===== src/rtl/mem_arbiter_pkg.sv =====
`default_nettype none
// +------------------------------------------------------------------+
// | mem_arbiter_pkg : arbiter state encodings and pipeline status    |
// | codes.  Rev 1.0                                                  |
// +------------------------------------------------------------------+
package mem_arbiter_pkg;

   typedef enum logic [1:0] {
      ARB_IDLE   = 2'd0,
      ARB_F_BUSY = 2'd1,
      ARB_D_BUSY = 2'd2
   } arb_state_t;

   // Pipeline status codes; an arbiter error is reported as SADR.
   typedef enum logic [2:0] {
      STAT_AOK  = 3'd1,
      STAT_HLT  = 3'd2,
      STAT_SADR = 3'd3,
      STAT_INS  = 3'd4
   } stat_t;

   function automatic stat_t arb_err_stat(input logic err);
      return err ? STAT_SADR : STAT_AOK;
   endfunction

endpackage
`default_nettype wire


===== src/rtl/mem_arbiter_if.sv =====
`default_nettype none
// +------------------------------------------------------------------+
// | mem_arbiter_if : fetch, memory-stage and unified-memory buses    |
// | around the arbiter.  Rev 1.0                                     |
// +------------------------------------------------------------------+
interface mem_arbiter_if #(
   parameter int AW = 64,
   parameter int DW = 64
);
   logic          f_req_i;
   logic [AW-1:0] f_addr_i;
   logic [DW-1:0] f_rdata_o;
   logic          f_ack_o;
   logic          f_err_o;
   logic          f_stall_o;

   logic          m_req_i;
   logic          m_we_i;
   logic [AW-1:0] m_addr_i;
   logic [DW-1:0] m_wdata_i;
   logic [DW-1:0] m_rdata_o;
   logic          m_ack_o;
   logic          m_err_o;
   logic          m_stall_o;

   logic          mem_req_o;
   logic          mem_we_o;
   logic [AW-1:0] mem_addr_o;
   logic [DW-1:0] mem_wdata_o;
   logic [DW-1:0] mem_rdata_i;
   logic          mem_ack_i;

   modport slave (
      input  f_req_i, f_addr_i,
      output f_rdata_o, f_ack_o, f_err_o, f_stall_o,
      input  m_req_i, m_we_i, m_addr_i, m_wdata_i,
      output m_rdata_o, m_ack_o, m_err_o, m_stall_o,
      output mem_req_o, mem_we_o, mem_addr_o, mem_wdata_o,
      input  mem_rdata_i, mem_ack_i
   );

   modport master (
      output f_req_i, f_addr_i,
      input  f_rdata_o, f_ack_o, f_err_o, f_stall_o,
      output m_req_i, m_we_i, m_addr_i, m_wdata_i,
      input  m_rdata_o, m_ack_o, m_err_o, m_stall_o,
      input  mem_req_o, mem_we_o, mem_addr_o, mem_wdata_o,
      output mem_rdata_i, mem_ack_i
   );
endinterface
`default_nettype wire


===== src/rtl/mem_arbiter_timeout_cnt.sv =====
`default_nettype none
// +------------------------------------------------------------------+
// | arb_timeout_cnt : counts busy cycles without ack and flags the   |
// | last allowed one.  Rev 1.0                                       |
// +------------------------------------------------------------------+
module arb_timeout_cnt #(
   parameter int TIMEOUT_CYCLES = 16
) (
   input  logic clk_i,
   input  logic rst_n_i,
   input  logic clear,
   input  logic enable,
   output logic expire
);
   localparam int CW = (TIMEOUT_CYCLES > 1) ? $clog2(TIMEOUT_CYCLES) : 1;
   localparam logic [CW-1:0] LIMIT = CW'(TIMEOUT_CYCLES - 1);

   logic [CW-1:0] r_count;

   always_ff @(posedge clk_i) begin
      if (!rst_n_i) begin
         r_count <= '0;
      end else if (clear) begin
         r_count <= '0;
      end else if (enable) begin
         r_count <= r_count + CW'(1);
      end
   end

   assign expire = (r_count == LIMIT);
endmodule
`default_nettype wire


===== src/rtl/mem_arbiter.sv =====
`default_nettype none
// +------------------------------------------------------------------+
// | mem_arbiter : shares one unified memory port between fetch and   |
// | memory stages with timeout. Macro Y86_ARB_RR_EN = round-robin.   |
// | Rev 1.0                                                          |
// +------------------------------------------------------------------+
module mem_arbiter
   import mem_arbiter_pkg::*;
#(
   parameter int TIMEOUT_CYCLES = 16,
   parameter int AW             = 64,
   parameter int DW             = 64
) (
   input  logic           clk_i,
   input  logic           rst_n_i,
   mem_arbiter_if.slave   bus
);
   arb_state_t    r_state;
   arb_state_t    w_next;
   logic [AW-1:0] r_addr;
   logic [DW-1:0] r_wdata;
   logic          r_we;
   logic          w_grant_f;
   logic          w_grant_d;
   logic          w_f_done;
   logic          w_d_done;
   logic          w_pick_d;
   logic          w_busy;
   logic          w_expire;

   assign w_busy = (r_state != ARB_IDLE);

`ifdef Y86_ARB_RR_EN
   logic r_last_f;

   // On contention the port that was not granted last wins.
   assign w_pick_d = bus.m_req_i & (~bus.f_req_i | r_last_f);

   always_ff @(posedge clk_i) begin
      if (!rst_n_i) begin
         r_last_f <= 1'b1;
      end else if (w_grant_d) begin
         r_last_f <= 1'b0;
      end else if (w_grant_f) begin
         r_last_f <= 1'b1;
      end
   end
`else
   assign w_pick_d = bus.m_req_i;
`endif

   arb_timeout_cnt #(
      .TIMEOUT_CYCLES (TIMEOUT_CYCLES)
   ) u_timeout (
      .clk_i   (clk_i),
      .rst_n_i (rst_n_i),
      .clear   (~w_busy),
      .enable  (w_busy & ~bus.mem_ack_i),
      .expire  (w_expire)
   );

   always_ff @(posedge clk_i) begin
      if (!rst_n_i) begin
         r_state <= ARB_IDLE;
      end else begin
         r_state <= w_next;
      end
   end

   always_comb begin
      w_next    = r_state;
      w_grant_f = 1'b0;
      w_grant_d = 1'b0;
      w_f_done  = 1'b0;
      w_d_done  = 1'b0;
      case (r_state)
         ARB_IDLE: begin
            if (w_pick_d) begin
               w_next    = ARB_D_BUSY;
               w_grant_d = 1'b1;
            end else if (bus.f_req_i) begin
               w_next    = ARB_F_BUSY;
               w_grant_f = 1'b1;
            end
         end
         ARB_F_BUSY: begin
            w_f_done = bus.mem_ack_i | w_expire;
            if (w_f_done) w_next = ARB_IDLE;
         end
         ARB_D_BUSY: begin
            w_d_done = bus.mem_ack_i | w_expire;
            if (w_d_done) w_next = ARB_IDLE;
         end
         default: w_next = ARB_IDLE;
      endcase
   end

   always_ff @(posedge clk_i) begin
      if (!rst_n_i) begin
         r_addr  <= '0;
         r_wdata <= '0;
         r_we    <= 1'b0;
      end else if (w_grant_d) begin
         r_addr  <= bus.m_addr_i;
         r_wdata <= bus.m_wdata_i;
         r_we    <= bus.m_we_i;
      end else if (w_grant_f) begin
         r_addr  <= bus.f_addr_i;
         r_wdata <= '0;
         r_we    <= 1'b0;
      end
   end

   // An ack in the expiry cycle wins, so err is only raised without ack.
   assign bus.f_ack_o   = w_f_done;
   assign bus.f_err_o   = w_f_done & ~bus.mem_ack_i;
   assign bus.f_rdata_o = (w_f_done & bus.mem_ack_i) ? bus.mem_rdata_i : '0;
   assign bus.f_stall_o = bus.f_req_i & ~w_f_done;

   assign bus.m_ack_o   = w_d_done;
   assign bus.m_err_o   = w_d_done & ~bus.mem_ack_i;
   assign bus.m_rdata_o = (w_d_done & bus.mem_ack_i & ~r_we) ? bus.mem_rdata_i : '0;
   assign bus.m_stall_o = bus.m_req_i & ~w_d_done;

   assign bus.mem_req_o   = w_busy;
   assign bus.mem_we_o    = r_we & (r_state == ARB_D_BUSY);
   assign bus.mem_addr_o  = r_addr;
   assign bus.mem_wdata_o = r_wdata;
endmodule
`default_nettype wire


===== src/flat_wrapper.sv =====
// flat-port wrapper written by rule: the top's interface ports become plain ports
module mem_arbiter_flat import mem_arbiter_pkg::*;
#(
   parameter int TIMEOUT_CYCLES = 16,
   parameter int AW             = 64,
   parameter int DW             = 64
)
  (clk_i, rst_n_i, bus_f_req_i, bus_f_addr_i, bus_f_rdata_o, bus_f_ack_o, bus_f_err_o, bus_f_stall_o, bus_m_req_i, bus_m_we_i, bus_m_addr_i, bus_m_wdata_i, bus_m_rdata_o, bus_m_ack_o, bus_m_err_o, bus_m_stall_o, bus_mem_req_o, bus_mem_we_o, bus_mem_addr_o, bus_mem_wdata_o, bus_mem_rdata_i, bus_mem_ack_i);
  mem_arbiter_if #(.AW(AW), .DW(DW)) bus_i ();
  input  logic clk_i;
  input  logic rst_n_i;
  input wire logic [$bits(bus_i.f_req_i)-1:0] bus_f_req_i;
  input wire logic [$bits(bus_i.f_addr_i)-1:0] bus_f_addr_i;
  output wire logic [$bits(bus_i.f_rdata_o)-1:0] bus_f_rdata_o;
  output wire logic [$bits(bus_i.f_ack_o)-1:0] bus_f_ack_o;
  output wire logic [$bits(bus_i.f_err_o)-1:0] bus_f_err_o;
  output wire logic [$bits(bus_i.f_stall_o)-1:0] bus_f_stall_o;
  input wire logic [$bits(bus_i.m_req_i)-1:0] bus_m_req_i;
  input wire logic [$bits(bus_i.m_we_i)-1:0] bus_m_we_i;
  input wire logic [$bits(bus_i.m_addr_i)-1:0] bus_m_addr_i;
  input wire logic [$bits(bus_i.m_wdata_i)-1:0] bus_m_wdata_i;
  output wire logic [$bits(bus_i.m_rdata_o)-1:0] bus_m_rdata_o;
  output wire logic [$bits(bus_i.m_ack_o)-1:0] bus_m_ack_o;
  output wire logic [$bits(bus_i.m_err_o)-1:0] bus_m_err_o;
  output wire logic [$bits(bus_i.m_stall_o)-1:0] bus_m_stall_o;
  output wire logic [$bits(bus_i.mem_req_o)-1:0] bus_mem_req_o;
  output wire logic [$bits(bus_i.mem_we_o)-1:0] bus_mem_we_o;
  output wire logic [$bits(bus_i.mem_addr_o)-1:0] bus_mem_addr_o;
  output wire logic [$bits(bus_i.mem_wdata_o)-1:0] bus_mem_wdata_o;
  input wire logic [$bits(bus_i.mem_rdata_i)-1:0] bus_mem_rdata_i;
  input wire logic [$bits(bus_i.mem_ack_i)-1:0] bus_mem_ack_i;
  assign bus_i.f_req_i = bus_f_req_i;
  assign bus_i.f_addr_i = bus_f_addr_i;
  assign bus_f_rdata_o = bus_i.f_rdata_o;
  assign bus_f_ack_o = bus_i.f_ack_o;
  assign bus_f_err_o = bus_i.f_err_o;
  assign bus_f_stall_o = bus_i.f_stall_o;
  assign bus_i.m_req_i = bus_m_req_i;
  assign bus_i.m_we_i = bus_m_we_i;
  assign bus_i.m_addr_i = bus_m_addr_i;
  assign bus_i.m_wdata_i = bus_m_wdata_i;
  assign bus_m_rdata_o = bus_i.m_rdata_o;
  assign bus_m_ack_o = bus_i.m_ack_o;
  assign bus_m_err_o = bus_i.m_err_o;
  assign bus_m_stall_o = bus_i.m_stall_o;
  assign bus_mem_req_o = bus_i.mem_req_o;
  assign bus_mem_we_o = bus_i.mem_we_o;
  assign bus_mem_addr_o = bus_i.mem_addr_o;
  assign bus_mem_wdata_o = bus_i.mem_wdata_o;
  assign bus_i.mem_rdata_i = bus_mem_rdata_i;
  assign bus_i.mem_ack_i = bus_mem_ack_i;
  mem_arbiter #(.TIMEOUT_CYCLES(TIMEOUT_CYCLES), .AW(AW), .DW(DW)) u_core (.clk_i(clk_i), .rst_n_i(rst_n_i), .bus(bus_i));
endmodule

===== config.mk =====
export PLATFORM = ihp-sg13g2
export DESIGN_NAME = mem_arbiter_flat
export DESIGN_NICKNAME = d
export VERILOG_FILES = /design/src/rtl/mem_arbiter_pkg.sv /design/src/rtl/mem_arbiter_if.sv /design/src/rtl/mem_arbiter_timeout_cnt.sv /design/src/rtl/mem_arbiter.sv /design/src/flat_wrapper.sv
export SDC_FILE = /design/constraint.sdc
export NUM_CORES = 1
export LEC_CHECK = 0
export ABC_AREA = 1
export BUFFER_PORTS_ARGS = -buffer_cell sg13g2_buf_4
export CAP_MARGIN = 10
export CORE_ASPECT_RATIO = 1.75
export CORE_MARGIN = 25
export CORE_UTILIZATION = 45
export CTS_CLUSTER_SIZE = 6
export DETAILED_ROUTE_END_ITERATION = 12
export PLACE_DENSITY_LB_ADDON = 0.15
export RECOVER_POWER = 100
export SYNTH_ARGS = -nofsm -noshare
export SYNTH_HDL_FRONTEND = slang
export SYNTH_HIERARCHICAL = 1
export SYNTH_SLANG_ARGS = --single-unit

===== constraint.sdc =====
create_clock -name clk_i -period 1 [get_ports clk_i]
set_input_delay 0.1 -clock clk_i [delete_from_list [all_inputs] [get_ports clk_i]]
set_output_delay 0.1 -clock clk_i [all_outputs]
set_load 0.1 [all_outputs]

==> results.toml, run 1 <==
[outcome]
outcome = "aborted with a tool error"
stop_stage = "clock tree synthesis"
toolErrorMsg = "[ERROR DPL-0038] Utilization greater than 100%, impossible to legalize"

[placement]
place_inst = 1776
placed_cell_area_um2 = 23850
detailed_place_hpwl_mm = 46.53
io_buffers = 525
gp_congestion = 0.7256

[die]
start_util = 0.4624
rows = 60
fp.dieH_um = 282.0
pin_count = 526
die_w_um = 182.6

[logic_synthesis]
netlist_area_um2 = 13840
synthDistinctLibCells = 23
yosysWarnings = 5
synthFlopType = "dfrbpq_1"
syn_inst = 1033
syn_avg_cell_area_um2 = 13.40
synth.yosys.seq_area_share = 0.4778
synth_seq_cells = 135

[clocking]
htreeDepth = 5
cts_setup_buffers = 33
clock_path_buffers = 3
cts.sinks = 135
cts_root_buffer = "buf_8"
ctsHoldBuffers = 119
cts_resized = 323
cts_buffers = 49
## synth_stat cells (8+ instances only)
library cell / number / area share
a22oi_1: 65 / 0.051
dfrbpq_1: 135 / 0.48
buf_8: 16 / 0.027
inv_1: 195 / 0.077
nor2_1: 210 / 0.11
buf_2: 30 / 0.020
nor3_1: 8 / 0.0052
a21oi_1: 62 / 0.041
buf_1: 23 / 0.012
nand3_1: 122 / 0.080
buf_4: 9 / 0.0094
nand2_1: 136 / 0.071
## logic make-up after synthesis
logic type	Yosys count	share of synthesized area
flops	135	0.4778
compound gates	127	0.09158
other cells	2	0.001049
buf+inv	277	0.1510
simple gates	492	0.2786
## metrics by stage
step | utilization | hold slack (ns) | worst slack [ns]
2_1_floorplan | - | 0.2258 | -0.2860
3_5_place_dp | 0.7968 | 0.2971 | -0.1242
3_3_place_gp | 0.7963 | 0.2895 | -0.05731
==> run 2, diff against run 1 <==
--- a/config.mk
+++ b/config.mk
@@ -8,10 +8,8 @@
 export ABC_AREA = 1
 export BUFFER_PORTS_ARGS = -buffer_cell sg13g2_buf_4
 export CAP_MARGIN = 10
-export CORE_ASPECT_RATIO = 1.75
 export CORE_MARGIN = 25
-export CORE_UTILIZATION = 45
-export CTS_CLUSTER_SIZE = 6
+export CORE_UTILIZATION = 30
 export DETAILED_ROUTE_END_ITERATION = 12
 export PLACE_DENSITY_LB_ADDON = 0.15
 export RECOVER_POWER = 100
==> results.toml, run 2 <==
[routing]
viasPerCell = 5.065
drtIter0Drc = 622
drc = 0
antenna_left = 0
vias = 10120
dr.pass1.iters = 4
wl_mm = 61.66
wl_per_cell_um = 30.85

[global_route]
grt_overflow = 0
grt.metal3_usage = 0.1771
grt_pass1_wl_mm = 86.04
grt_busiest_layer = "Metal2"
grt.total_usage = 0.1112
gr-usage-metal4 = 0.004532
grt_pass1_vias = 10460
antenna_found_initial = 0
grt_start_max_net_pins = 17
use_metal2 = 0.2735

[logic_synthesis]
yosysTopAreaCell = "dfrbpq_1"
synth_seq_cells = 135
synth_top_area_frac = 0.4778
yosysWarnings = 5
syn_inst = 1033
synth_commonest_cells = "210 x nor2_1, 195 x inv_1, 136 x nand2_1"
synth_area_leaders = "dfrbpq_1 48%, nor2_1 11%, nand3_1 8.0%"
yosysMostFrequentCell = "nor2_1"
synth.yosys.seq_area_share = 0.4778
synthFlopType = "dfrbpq_1"
synthDistinctLibCells = 23
syn_avg_cell_area_um2 = 13.40
netlist_area_um2 = 13840

[setup_path]
crit_top_cell = "buf_8"
start_kind = "register"
r2r_cells = 16
timing.rr.start = "u_core/r_state[0]"
crit_path_start = "u_core/r_state[0]"
criticalPathCategory = "reg -> out"
crit_path_end = "bus_m_rdata_o[51]"
required_ns = 0.90
crit_chain = "buf_2 > nor2_2 > nand3_1 > buf_8 > buf_1 > buf_8 > nor2_2 > buf_8"
crit_path_top_delay_cell = "dfrbpq_2"
r2r_end = "u_core/r_state[0]"
crit_path_end_kind = "output pin"
path_max_fanout = 8
worstPathArrival_ns = 1.31
cpPeakStageDelay_ns = 0.18
r2r_slack_ns = -0.34

[sta]
slew_violations = 0
relSlewSlack = 0.9007
min_period_over_period = 1.408
rsz0062_at_grt = "yes"
drv_fanout = 1
max_freq_mhz = 710.5
hold_slack_ns = 0.009091
clock_skew_ns = 0.004463
tightestPinTransition_ns = 0.2490
finalCriticalPeriod_ns = 1.408
fin_ws_ns = -0.4075
hold_viol = 0
setup_viol = 270

[layout]
area_growth_syn_to_layout_pct = 120.8
drive_above_1_share = 0.4597
diodes = 0
nNetsFinal = 2255
layout_common_cells = "279 x buf_4, 230 x buf_8, 197 x inv_1, 148 x buf_2, 141 x nor2_2"
final_util = 0.6746
layout.cells.most_common = "buf_4"

[power_and_ir_drop]
seq_power_share = 0.384
p_int_mw = 15.18
combPwrFrac = 0.287
powerDensity_nw_per_um2 = 679.0
p_sw_frac = 0.2684
power_switching_mw = 5.571
ir_drop_mv = 16.47
leakage_nw = 1316
fin_total_pwr_mw = 20.76
power.share.clock = 0.328

[clocking]
cts_buffers = 49
htreeDepth = 5
cts.sinks = 135
cts_tree = "done"
clock_path_buffers = 3
clkLatencyLatePin_ns = 0.37
cts_root_buffer = "buf_8"
clkTransAtPathRegs_ns = 0.03

[run]
maxCapViolations = 0

[die]
pin_count = 526
nWellTaps = 0
die_w_um = 264.8
fp.dieH_um = 264.8
fp.coreArea_um2 = 45320
rows = 56
start_util = 0.3055
design.die.area_um2 = 70130

[placement]
dp_slack_ns = -0.1151
io_buffers = 525
detailed_place_hpwl_mm = 47.94
gp_congestion = 0.6817

[hold_path]
hold_class = "in -> reg"

[outcome]
violations = "max-fanout violations, negative setup slack"
outcome = "finished with violations"
## run 2: kinds of logic after synthesis
logic type,count (synthesis),share of synthesized area
AO/OA/AOI/OAI,127,0.09158
buffers and inverters,277,0.1510
flip-flops,135,0.4778
other,2,0.001049
AND/OR/NAND/NOR,492,0.2786
## run 2: cell type report
cell class / count / area [um^2]
timing repair buffer: 855 / 14440
clock inverter: 7 / 38.10
tie: 135 / 979.8
sequential: 135 / 6621
fill: 2132 / 14750
inverter: 198 / 1145
clock buffer: 50 / 1511
multi-input combinational: 619 / 5835
## run 2: through the flow
step / std cells / instance area, um^2 / setup TNS [ns]
2_1_floorplan: 1166 / 15260 / -17.58
3_5_place_dp: 1784 / 24030 / -8.729
5_1_grt: 1999 / 30570 / -92.76
4_1_cts: 1990 / 30690 / -66.95
6_report: 1999 / 30570 / -68.14
3_3_place_gp: 1784 / 24030 / -6.864
## run 2: worst min-delay path by stage
stage	depth (start not counted)	start	endpoint
final	5	bus_f_addr_i[0]	u_core/bus.mem_addr_o[0]
after CTS	5	bus_f_addr_i[50]	u_core/bus.mem_addr_o[50]
after detailed placement	2	u_core/bus.mem_addr_o[53]	u_core/bus.mem_addr_o[53]
after global placement	2	u_core/bus.mem_addr_o[20]	u_core/bus.mem_addr_o[20]
after global routing	5	bus_f_addr_i[0]	u_core/bus.mem_addr_o[0]
after floorplan	2	rst_n_i	u_core/u_timeout/r_count[0]
## run 2: worst max-delay path, delay by kind of cell (launching register included)
family / cells / cell delay [ns]
buffers and inverters: 5 / 0.49
DFF: 1 / 0.18
and+or+nand+nor: 3 / 0.25
## run 2: power groups by stage
stage / clock, mW / sequential (mW) / combinational, mW
floorplan: 0 / 9.33 / 1.63
global placement: 0 / 8.03 / 4.83
detailed placement: 0 / 8.04 / 4.85
CTS: 6.91 / 7.99 / 5.90
global route: 7.18 / 8.01 / 6.25
finish: 6.82 / 7.98 / 5.96
## run 2: layer usage
layer | wire, um | part of all wire
Metal2 | 31950 | 0.52
Metal3 | 27480 | 0.45
Metal4 | 2230 | 0.036
Metal5 | 0 | 0
## run 2: what timing repair did
action,in CTS,in global routing
pin swaps,96,84
gates resized for setup,344,58
hold buffers,122,2
hold endpoints to repair,122,2
setup endpoints to repair,255,270
gates cloned,0,0
setup buffers,27,8
Note: power is estimated with default switching activity, not from simulation.
==> run 3, diff against run 2 <==
--- a/config.mk
+++ b/config.mk
@@ -13,6 +13,7 @@
 export DETAILED_ROUTE_END_ITERATION = 12
 export PLACE_DENSITY_LB_ADDON = 0.15
 export RECOVER_POWER = 100
+export SKIP_CTS_REPAIR_TIMING = 1
 export SYNTH_ARGS = -nofsm -noshare
 export SYNTH_HDL_FRONTEND = slang
 export SYNTH_HIERARCHICAL = 1
==> results.toml, run 3 (synthesis gave the netlist of run 2 again) <==
[layout]
layout.cells.most_common = "buf_4"
layout_common_cells = "277 x buf_4, 230 x buf_8, 198 x inv_1, 147 x buf_2, 140 x nor2_2"
finalInstanceArea_um2 = 30580
area_growth_syn_to_layout_pct = 120.9
diodes = 0
nNetsFinal = 2233
final_util = 0.6747
drive_above_1_share = 0.4770

[global_route]
grt_start_max_net_pins = 17
grt_pass1_wl_mm = 76.58
antenna_found_initial = 0
grt_overflow = 0
grt_pass1_vias = 9367
grt.total_usage = 0.09992

[placement]
io_buffers = 525
detailed_place_hpwl_mm = 47.94
dp_slack_ns = -0.1151
placed_cell_area_um2 = 24030
gp_congestion = 0.6817

[clocking]
clkLatencyLatePin_ns = 0.37
clock_path_buffers = 3
cts_tree = "done"
cts.sinks = 135
clkTransAtPathRegs_ns = 0.03
cts_buffers = 49
cts_root_buffer = "buf_8"
htreeDepth = 5

[die]
design.die.area_um2 = 70130
start_util = 0.3055
fp.dieH_um = 264.8
die_w_um = 264.8
pin_count = 526
nWellTaps = 0
fp.coreArea_um2 = 45320
rows = 56

[sta]
setup_viol = 269
hold_slack_ns = -0.002064
rsz0062_at_grt = "yes"
fin_ws_ns = -0.4128
hold_viol = 2
drv_fanout = 1
clock_skew_ns = 0.005133
relSlewSlack = 0.8992
finalCriticalPeriod_ns = 1.413
tightestPinTransition_ns = 0.2527
slew_violations = 0
max_freq_mhz = 707.8
min_period_over_period = 1.413

[run]
maxCapViolations = 0

[setup_path]
worstPathArrival_ns = 1.31
crit_path_end_kind = "output pin"
path_max_fanout = 7
start_kind = "register"
criticalPathCategory = "reg -> out"
required_ns = 0.90

[routing]
antenna_left = 0
dr.pass1.iters = 4
vias = 10070
wl_per_cell_um = 31.02
drc = 0
drtIter0Drc = 657
wl_mm = 61.33
viasPerCell = 5.095

[power_and_ir_drop]
powerDensity_nw_per_um2 = 682.3
ir_drop_mv = 23.14
leakage_nw = 1309

[outcome]
violations = "negative hold slack, max-fanout violations, negative setup slack"
outcome = "finished with violations"

[hold_path]
hold_class = "in -> reg"
-- run 3: final timing paths --
kind / start / endpoint / slack, ns / cells after the start
worst min-delay path: bus_f_addr_i[39] / u_core/bus.mem_addr_o[39] / -0.002 / 5
worst max-delay path: u_core/r_state[0] / bus_m_rdata_o[10] / -0.41 / 8
worst min register to register: u_core/bus.mem_addr_o[53] / u_core/bus.mem_addr_o[53] / 0.29 / 2
worst max register to register: u_core/r_state[0] / u_core/bus.mem_addr_o[21] / -0.22 / 9
-- run 3: layout make-up --
type	instances	area, um^2
Sequential cell	135	6621
Tie cell	135	979.8
Fill cell	2173	14740
Clock buffer	50	1511
Clock inverter	7	38.10
Timing Repair Buffer	833	14370
Inverter	198	1143
Multi-Input combinational cell	619	5913
-- run 3: worst max-delay path, stage by stage, from the launching register on --
cell and delay [ns]:
dfrbpq_2 0.18, buf_2 0.07, nor2_2 0.06, nand3_1 0.12, buf_8 0.12, buf_8 0.09
buf_4 0.08, nor2_2 0.09, buf_8 0.13
-- run 3: where the power goes --
part           total [mW]  internal (mW)  switching (mW)
clock network        6.82           4.77            2.05
logic                6.07           2.67            3.40
registers            7.97           7.83           0.146
total                20.9           15.3            5.60
-- run 3: through the flow --
step | cells | hold slack, ns | power [mW] | TNS, ns
after detailed placement | 1784 | 0.2957 | 12.89 | -8.729
after floorplan | 1166 | 0.2258 | 10.96 | -17.58
after global routing | 1977 | 0.0006785 | 21.53 | -86.99
after CTS | 1841 | -0.1039 | 19.76 | -61.78
final | 1977 | -0.002064 | 20.86 | -62.35
after global placement | 1784 | 0.2942 | 12.86 | -6.864
-- run 3: metal layers --
layer | up-vias | wire length, um | track usage
Metal5 | - | 54 | 0
Metal2 | 4716 | 32460 | 0.2368
Metal3 | 265 | 27240 | 0.1692
Metal4 | 4 | 1571 | 0.0001862
Metal1 | 5087 | - | -
